===== src/rtl/child_dispatch_pkg.sv =====
// Shared types and the round-robin lane picker
// for the child fan-out dispatcher.
package child_dispatch_pkg;

  localparam int NUM_LANES_DEFAULT = 5;
  localparam int MAX_LANES = 16;

  typedef logic [$clog2(NUM_LANES_DEFAULT)-1:0] lane_idx_t;

  typedef struct packed {
    logic       found;
    logic [3:0] idx;
  } pick_t;

  // Scans downward so the last hit kept is the lowest offset from ptr.
  function automatic pick_t rr_pick(
    input logic [MAX_LANES-1:0] free_vec,
    input logic [3:0]           ptr,
    input logic [4:0]           n
  );
    pick_t      r;
    logic [4:0] j;
    r = '0;
    for (int k = MAX_LANES - 1; k >= 0; k--) begin
      if (5'(k) < n) begin
        j = 5'(ptr) + 5'(k);
        if (j >= n) j = j - n;
        if (free_vec[j[3:0]]) begin
          r.found = 1'b1;
          r.idx   = j[3:0];
        end
      end
    end
    return r;
  endfunction

endpackage


===== src/rtl/child_fanout_dispatcher_lane.sv =====
// One-entry output register slice with a saturating
// dispatch counter; one instance per child lane.
module dispatch_lane_reg
  import child_dispatch_pkg::*;
#(
  parameter int DATA_W = 32,
  parameter int CNT_W  = 16
) (
  input  logic              clk,
  input  logic              rst,
  input  logic              i_flush,
  input  logic              i_load,
  input  logic [DATA_W-1:0] i_data,
  input  logic              i_ready,
  output logic              o_valid,
  output logic [DATA_W-1:0] o_data,
  output logic [CNT_W-1:0]  o_cnt,
  output logic              o_free
);

  logic              r_valid;
  logic [DATA_W-1:0] r_data;
  logic [CNT_W-1:0]  r_cnt;

  assign o_valid = r_valid;
  assign o_data  = r_data;
  assign o_cnt   = r_cnt;
  assign o_free  = !r_valid || i_ready;

  always_ff @(posedge clk or posedge rst) begin
    if (rst) begin
      r_valid <= 1'b0;
      r_data  <= '0;
      r_cnt   <= '0;
    end else if (i_flush) begin
      r_valid <= 1'b0;
    end else if (i_load) begin
      r_valid <= 1'b1;
      r_data  <= i_data;
      if (r_cnt != '1) r_cnt <= r_cnt + 1'b1;
    end else if (i_ready) begin
      r_valid <= 1'b0;
    end
  end

endmodule


===== src/rtl/child_fanout_dispatcher.sv =====
// Round-robin, work-conserving fan-out of one
// valid/ready stream onto NUM_LANES child lanes.
module child_fanout_dispatcher
  import child_dispatch_pkg::*;
#(
  parameter int NUM_LANES = 5,
  parameter int DATA_W    = 32,
  parameter int CNT_W     = 16
) (
  input  logic                        clk,
  input  logic                        rst,
  input  logic                        flush,
  input  logic                        in_valid,
  output logic                        in_ready,
  input  logic [DATA_W-1:0]           in_data,
  output logic [NUM_LANES-1:0]        out_valid,
  input  logic [NUM_LANES-1:0]        out_ready,
  output logic [NUM_LANES*DATA_W-1:0] out_data,
  output logic [NUM_LANES*CNT_W-1:0]  lane_cnt,
  output logic [$clog2(NUM_LANES)-1:0] rr_ptr
);

  localparam int IDX_W = $clog2(NUM_LANES);

  logic [NUM_LANES-1:0] w_free;
  logic [NUM_LANES-1:0] w_load;
  logic [MAX_LANES-1:0] w_free_ext;
  pick_t                w_pick;
  logic [IDX_W-1:0]     w_target;
  logic                 w_accept;
  logic [IDX_W-1:0]     r_rr_ptr;
  logic                 w_unused_idx;

  assign w_free_ext   = MAX_LANES'(w_free);
  assign w_pick       = rr_pick(w_free_ext, 4'(r_rr_ptr), 5'(NUM_LANES));
  assign w_target     = w_pick.idx[IDX_W-1:0];
  assign w_unused_idx = ^w_pick.idx;

  // Combinational through out_ready so a draining lane refills same cycle.
  assign in_ready = w_pick.found && !flush && !rst;
  assign w_accept = in_valid && in_ready;
  assign rr_ptr   = r_rr_ptr;

  always_comb begin
    w_load = '0;
    if (w_accept) w_load[w_target] = 1'b1;
  end

  always_ff @(posedge clk or posedge rst) begin
    if (rst) begin
      r_rr_ptr <= '0;
    end else if (flush) begin
      r_rr_ptr <= '0;
    end else if (w_accept) begin
      if (w_target == IDX_W'(NUM_LANES - 1)) r_rr_ptr <= '0;
      else r_rr_ptr <= w_target + 1'b1;
    end
  end

  for (genvar g = 0; g < NUM_LANES; g++) begin : g_lane
    dispatch_lane_reg #(
      .DATA_W (DATA_W),
      .CNT_W  (CNT_W)
    ) u_lane (
      .clk     (clk),
      .rst     (rst),
      .i_flush (flush),
      .i_load  (w_load[g]),
      .i_data  (in_data),
      .i_ready (out_ready[g]),
      .o_valid (out_valid[g]),
      .o_data  (out_data[g*DATA_W +: DATA_W]),
      .o_cnt   (lane_cnt[g*CNT_W +: CNT_W]),
      .o_free  (w_free[g])
    );
  end

endmodule


===== config.mk =====
export PLATFORM = ihp-sg13g2
export DESIGN_NAME = child_fanout_dispatcher
export DESIGN_NICKNAME = d
export VERILOG_FILES = /design/src/rtl/child_dispatch_pkg.sv /design/src/rtl/child_fanout_dispatcher_lane.sv /design/src/rtl/child_fanout_dispatcher.sv
export SDC_FILE = /design/constraint.sdc
export NUM_CORES = 1
export LEC_CHECK = 0
export ABC_AREA = 1
export BUFFER_PORTS_ARGS = -buffer_cell sg13g2_buf_2
export CORE_UTILIZATION = 58
export CTS_CLUSTER_DIAMETER = 80
export DETAILED_ROUTE_END_ITERATION = 12
export PLACE_DENSITY_LB_ADDON = 0.08
export SKIP_CTS_REPAIR_TIMING = 1
export SLEW_MARGIN = 10
export SYNTH_ARGS = -nofsm -noshare
export SYNTH_HDL_FRONTEND = slang
export SYNTH_SLANG_ARGS = --single-unit

===== constraint.sdc =====
create_clock -name clk -period 12.4 [get_ports clk]
set_input_delay 0.62 -clock clk [delete_from_list [all_inputs] [get_ports clk]]
set_output_delay 0.62 -clock clk [all_outputs]
set_load 0.02 [all_outputs]

After elaboration in Yosys (flattened, before gate mapping)
Cells that the tools add are included.
- flip-flop bits (word level): 248
- input port bits: 41
- output and inout port bits: 249
- logic and storage cells: 123
- add/subtract/negate cells: 15
- order comparisons: 12
- eq/ne operators: 6
- muxes and demuxes: 41
- bitwise operators: 1
- reductions and logical operators: 32
- operator list (operator ; number):
    $add 16x1->16 const B ; 5
    $ne 16x16->1 const B ; 5
    $mux 5 ; 6
    $lt 4x5->1 const B ; 5
    $mux 1 ; 21
    $bmux 1 s4 ; 5
    $mux 4 ; 5
    $ge 4x3->1 const B ; 4
    $sub 4x3->4 const B ; 4
    $reduce_and 3->1 ; 5
    $reduce_bool 3->1 ; 5
    $reduce_and 2->1 ; 5
    $mux 3 ; 3
    $add 3x2->4 const B ; 2
    $logic_not 1->1 ; 7
    $logic_or 1x1->1 ; 5
    $add 3x1->4 const B ; 1
    $add 3x3->4 const B ; 1
    $logic_and 1x1->1 ; 4
    $lt 3x4->1 const B ; 1
    $sub 3x3->4 const B ; 1
    $add 3x1->3 const B ; 1
    $demux 1 s3 ; 1
    $eq 3x3->1 const B ; 1
    4 further kinds ; 4

Longest topological paths before layout
- word-level depth: 17
- depth in mapped cells: 21
- mapped depth without buffers: 18

Modules after synthesis
A second synthesis with hierarchy kept.
- cells, all modules: 964
- area, all modules: 20105.4 µm²
- modules (own cells, without submodules) (module ; instances ; cells each ; area each (µm²) ; seq. area each (µm²)):
    dispatch_lane_reg ; 5 ; 163 ; 3744.9 ; 2400.5
    child_fanout_dispatcher ; 1 ; 149 ; 1380.8 ; 147.0

Least setup slack after synthesis
Ideal clock, no wire load.
- kind: input to output
- start point: in out_ready[1]
- end point: out in_ready
- arrival time: 1.387 ns
- data required time: 11.780 ns
- setup slack: 10.393 ns
- stages on the path: 11
- path buffers: 0
- path through: nor2b_1 inv_1 nand2_1 o21ai_1 nand2_1 nand2_1 a21oi_2 nand2_1 nor2_1 nand2_1 and2_1
- cells in the longest elaborated chain, start to end: 10
- elaborated cells on any way between the ends: 18
- classes of those cells: mux (15); reduce/logical (3)
- ends and longest elaborated chain (item ; RTL line ; RTL):
    start, declared ; child_fanout_dispatcher.sv:17 ; input logic [NUM_LANES-1:0] out_ready,
    $logic_or 1x1->1 * ; child_fanout_dispatcher_lane.sv:28 ; assign o_free = !r_valid || i_ready;
    $bmux 1 s4 ; child_dispatch_pkg.sv:28 ; if (free_vec[j[3:0]]) begin
    $mux 1 (implied by the code) ; child_dispatch_pkg.sv:28 ;
    $mux 5 (4 in a row) ; child_dispatch_pkg.sv:28 ;
    $mux 5 * ; child_dispatch_pkg.sv:28 ;
    $logic_and 1x1->1 * (2 in a row) ; child_fanout_dispatcher.sv:40 ; assign in_ready = w_pick.found && !flush && !rst;
    end, declared ; child_fanout_dispatcher.sv:14 ; output logic in_ready,
Mark *: on every way between the ends. The rest lies on a longest branch, timed or not. The select of a mux whose other input is x is not followed.

Worst setup path in the final report
- start point: reg r_rr_ptr[0], in the netlist rr_ptr[0]
- end point: reg g_lane[4].u_lane.r_data[5]
- cells in the longest elaborated chain, start to end: 16
- elaborated cells on any way between the ends: 44
- classes of those cells: add/sub (9); order compare (7); mux (23); reduce/logical (5)
- ends and longest elaborated chain (item ; RTL line ; RTL):
    start, declared ; child_fanout_dispatcher.sv:31 ; logic [IDX_W-1:0] r_rr_ptr;
    start signal, assigned ; child_fanout_dispatcher.sv:56 ; else r_rr_ptr <= w_target + 1'b1;
    $add 3x3->4 ; child_dispatch_pkg.sv:26 ; j = 5'(ptr) + 5'(k);
    $sub 4x3->4 / $ge 4x3->1 (equally long branches) ; child_dispatch_pkg.sv:27 ; if (j >= n) j = j - n;
    $mux 4 ; child_dispatch_pkg.sv:27 ;
    $bmux 1 s4 ; child_dispatch_pkg.sv:28 ;
    $mux 1 (implied by the code) ; child_dispatch_pkg.sv:28 ;
    $mux 5 (4 in a row) ; child_dispatch_pkg.sv:28 ;
    $mux 5 * ; child_dispatch_pkg.sv:28 ;
    $lt 3x4->1 (implied by the code) / $ge 3x1->1 (equally long branches) ; child_fanout_dispatcher.sv:46 ; if (w_accept) w_load[w_target] = 1'b1;
    $logic_and 1x1->1 (implied by the code) ; child_fanout_dispatcher.sv:46 ;
    $mux 1 (implied by the code) ; child_fanout_dispatcher.sv:46 ;
    $demux 1 s3 ; child_fanout_dispatcher.sv:46 ;
    $mux 5 * ; child_fanout_dispatcher.sv:46 ;
    $reduce_and 2->1 (no source line) * ; n/a ;
    end signal, assigned ; child_fanout_dispatcher_lane.sv:39 ; r_data <= i_data;
    end, declared ; child_fanout_dispatcher_lane.sv:22 ; logic [DATA_W-1:0] r_data;
Marks and branches as above.
A chain may end at the register's enable or synchronous reset.

==> results by group <==
Run status
  – Status: finished clean

Clock network
  – Clock latency on the worst-skew pair: 290 ps
  – CTS tree: built
  – Clock buffer count from CTS: 40
  – Clk buf depth: 3
  – Clock sinks: 248
  – Clock transition at the registers of the reported paths: 20 ps
  – Root Driver: buf_8
  – H-tree levels: 3

Detailed routing
  – WL Metal4: 1020 um
  – Routed WL per cell: 28.2 um
  – WL final: 43,500 um
  – Vias per inst: 5.87
  – Vias: 9,044
  – Routed Metal2 length: 23,100 um
  – First-pass DRT Iterations: 4
  – Antenna-violating nets left: 0
  – WL Metal3: 19,300 um
  – Residual DRC count: 0
  – Starting DRT DRC Count: 462

Synth
  – Post-synthesis compound-gate area fraction: 9.91%
  – FF+latch count, synth: 248
  – Top-area cell type share of the netlist area: 59.5%
  – Post-synthesis sequential area ratio: 59.5%
  – Synth Flop Type: dfrbpq_1
  – Largest family of logic cells by synthesized area: simple AND/OR/NAND/NOR gates
  – Post-synthesis simple-gate area fraction: 19.6%
  – XOR/XNOR Fraction of Synth Area: 4.91%
  – Top-count cell post-synth: dfrbpq_1
  – Mapped Nets: 1,210
  – Post-Syn Area: 0.0204 mm2
  – Syn_area_per_cell: 17.5 um2
  – Post-synthesis mux area share: 0%
  – Ys Warns: 1
  – Largest area contributor in the netlist: dfrbpq_1
  – Library cells used by synthesis: 28
  – Cells after Synth: 1,169
  – Synth top cells by count: dfrbpq_1 (248), nand2_1 (231), nor2_1 (120)
  – Ranking of synthesized cells by area: dfrbpq_1 (60%), nand2_1 (8.2%), a21oi_1 (4.9%), o21ai_1 (4.7%), nor2_1 (4.3%)

Pwr
  – VDD IR max: 0.00115 V
  – Leakage: 793 nW
  – PwrDens: 113 mW/mm2

Placed design
  – Routability cong.: 0.578
  – Hpwl dp: 34,300 um
  – IO buf count: 289

Worst setup path
  – Kind of cell adding the most delay to the critical path: simple AND/OR/NAND/NOR gates
  – Max stage delay on crit path: 420 ps
  – CP cell instances: buf_1 > xnor2_1 > buf_1 > nor2b_2 > inv_1 > nand2_1 > nand3_1 > nand2_1 > nand2_1 > nand2_1 > nor2_1 > nand2_1 > nand3_1 > nor2b_1 > buf_1 > buf_1 > buf_1 > buf_1 > buf_1 > nor2_1 > a21oi_1
  – Crit-path most repeated cell: buf_1
  – CP bufs+invs: 8
  – Crit Path Category: reg -> reg
  – Crit-path slowest cell: nor2b_1
  – WP data required: 12,560 ps
  – Largest fanout on the critical path: 8
  – CP arrival: 3430 ps
  – Crit. End Element: register
  – Worst setup SP type: register

STA
  – Final min period: 3280 ps
  – Rel. slew slack: 83.5%
  – Worst Skew: 6.88 ps
  – Max frequency: 305 MHz
  – Final setup violation count: 0
  – Worst Tran Pin Value: 412 ps
  – Max-fanout violation count: 0
  – Total negative setup slack: 0 ps
  – RSZ-0062 raised after global routing: false
  – Max Transition Viols Final: 0
  – Final period utilization: 26.4%
  – Hold Violations, Final: 0

Global route
  – Initial antenna violation count: 0
  – Largest net degree at the start of global routing: 9
  – Total track usage: 11.4%
  – First-pass GRT wire length: 65,800 um
  – GRT Residual Overflow: 0
  – Via count of the first global-routing pass: 9,221

Floorplan
  – Tap Cells: 0
  – IO Pins: 290
  – Die ar.: 0.0495 mm2
  – Row count: 49
  – CORE AREA: 0.0347 mm2
  – Die height: 223 um
  – Die W: 223 um
  – Initial Util: 58.9%

Layout
  – Layout Utilization: 71.1%
  – Filler cells: 1,593
  – Area Growth Syn to Fin: 20.8%
  – # diodes: 0
  – Area occupied by registers: 0.0121 mm2
  – Final #Nets: 1,584
  – Share of post-route cells with drive strength above 1: 24.7%
  – Area occupied by multi-input gates: 0.00703 mm2

Worst hold path
  – Hold/Removal Path Class: reg -> reg

Run
  – Total of max-cap violations: 0
==> cell usage in the layout, fill, tap and decap left out, types with 32 or more instances in the layout <==
cell type | synthesis | routed
buf_2 | 28 | 289
dfrbpq_1 | 248 | 248
nand2_1 | 231 | 231
nor2_1 | 120 | 120
buf_1 | 16 | 114
a21oi_1 | 110 | 110
o21ai_1 | 106 | 106
inv_1 | 64 | 64
nand3_1 | 55 | 55
xnor2_1 | 41 | 41
buf_16 | 1 | 32
==> worst register-to-register path, stage delays in order (launching register included) <==
cell and delay, ps:
dfrbpq_1 230, buf_1 170, xnor2_1 170, buf_1 160
nor2b_2 100, inv_1 60, nand2_1 50, nand3_1 110
nand2_1 90, nand2_1 60, nand2_1 90, nor2_1 80
nand2_1 50, nand3_1 250, nor2b_1 420, buf_1 220
buf_1 150, buf_1 170, buf_1 180, buf_1 180
nor2_1 70, a21oi_1 70
==> final cells by class <==
| class | count | share of cell area, % |
|---|---|---|
| clock buffers | 41 | 6.75 |
| inverters | 66 | 1.49 |
| multi-input cells | 784 | 28.5 |
| flip-flops and latches | 248 | 49.3 |
| repair buffers | 403 | 14.0 |
==> final timing paths <==
check | start | end | slack (ps) | cells past startpoint
max in group asynchronous | rst | g_lane[1].u_lane.o_cnt[6] | 10510 | 7
max reg2reg | rr_ptr[0] | g_lane[4].u_lane.o_data[5] | 9120 | 21
min reg2reg | g_lane[0].u_lane.o_data[24] | g_lane[0].u_lane.o_data[24] | 280 | 2
max | rr_ptr[0] | g_lane[4].u_lane.o_data[5] | 9120 | 21
min | g_lane[0].u_lane.o_data[24] | g_lane[0].u_lane.o_data[24] | 280 | 2
min in group asynchronous | rst | g_lane[0].u_lane.o_valid | 670 | 2
==> stage by stage <==
step	total power, W	setup slack (ps)	area [um2]	hold slack, ps	cells
after floorplan	0.00186	7380	20400	313	1169
after global placement	0.00211	9380	23000	278	1501
after detailed placement	0.00213	9160	23000	282	1501
after CTS	0.00278	9170	24700	289	1542
after global routing	0.00288	8800	24700	305	1542
final	0.00278	9120	24700	284	1542
==> state kept, by name, summed over array words and instances, names as in the netlist <==
register               count
rr_ptr                     3
g_lane.u_lane.o_cnt       80
g_lane.u_lane.o_valid      5
g_lane.u_lane.o_data     160
==> power by group <==
part / internal [W] / switching (W)
clock: 0.000428 / 0.000224
combinational: 0.000221 / 0.000364
sequential: 0.00143 / 0.000113
total: 0.00208 / 0.000701
==> routing by layer <==
metal   share of wire (%)  vias to the layer above  track usage (%)
Metal1                  -                     4719                -
Metal2                 53                     4151             28.8
Metal4                2.3                        4          0.00887
Metal5              0.039                        -                0
Metal3                 44                      170             18.0
==> logic make-up after synthesis <==
group	count (synthesis)
AO/OA/AOI/OAI	221
AND/OR/NAND/NOR	494
buffers and inverters	137
XOR/XNOR	69
flip-flops	248
No activity file was read; power rests on OpenSTA's default activity.
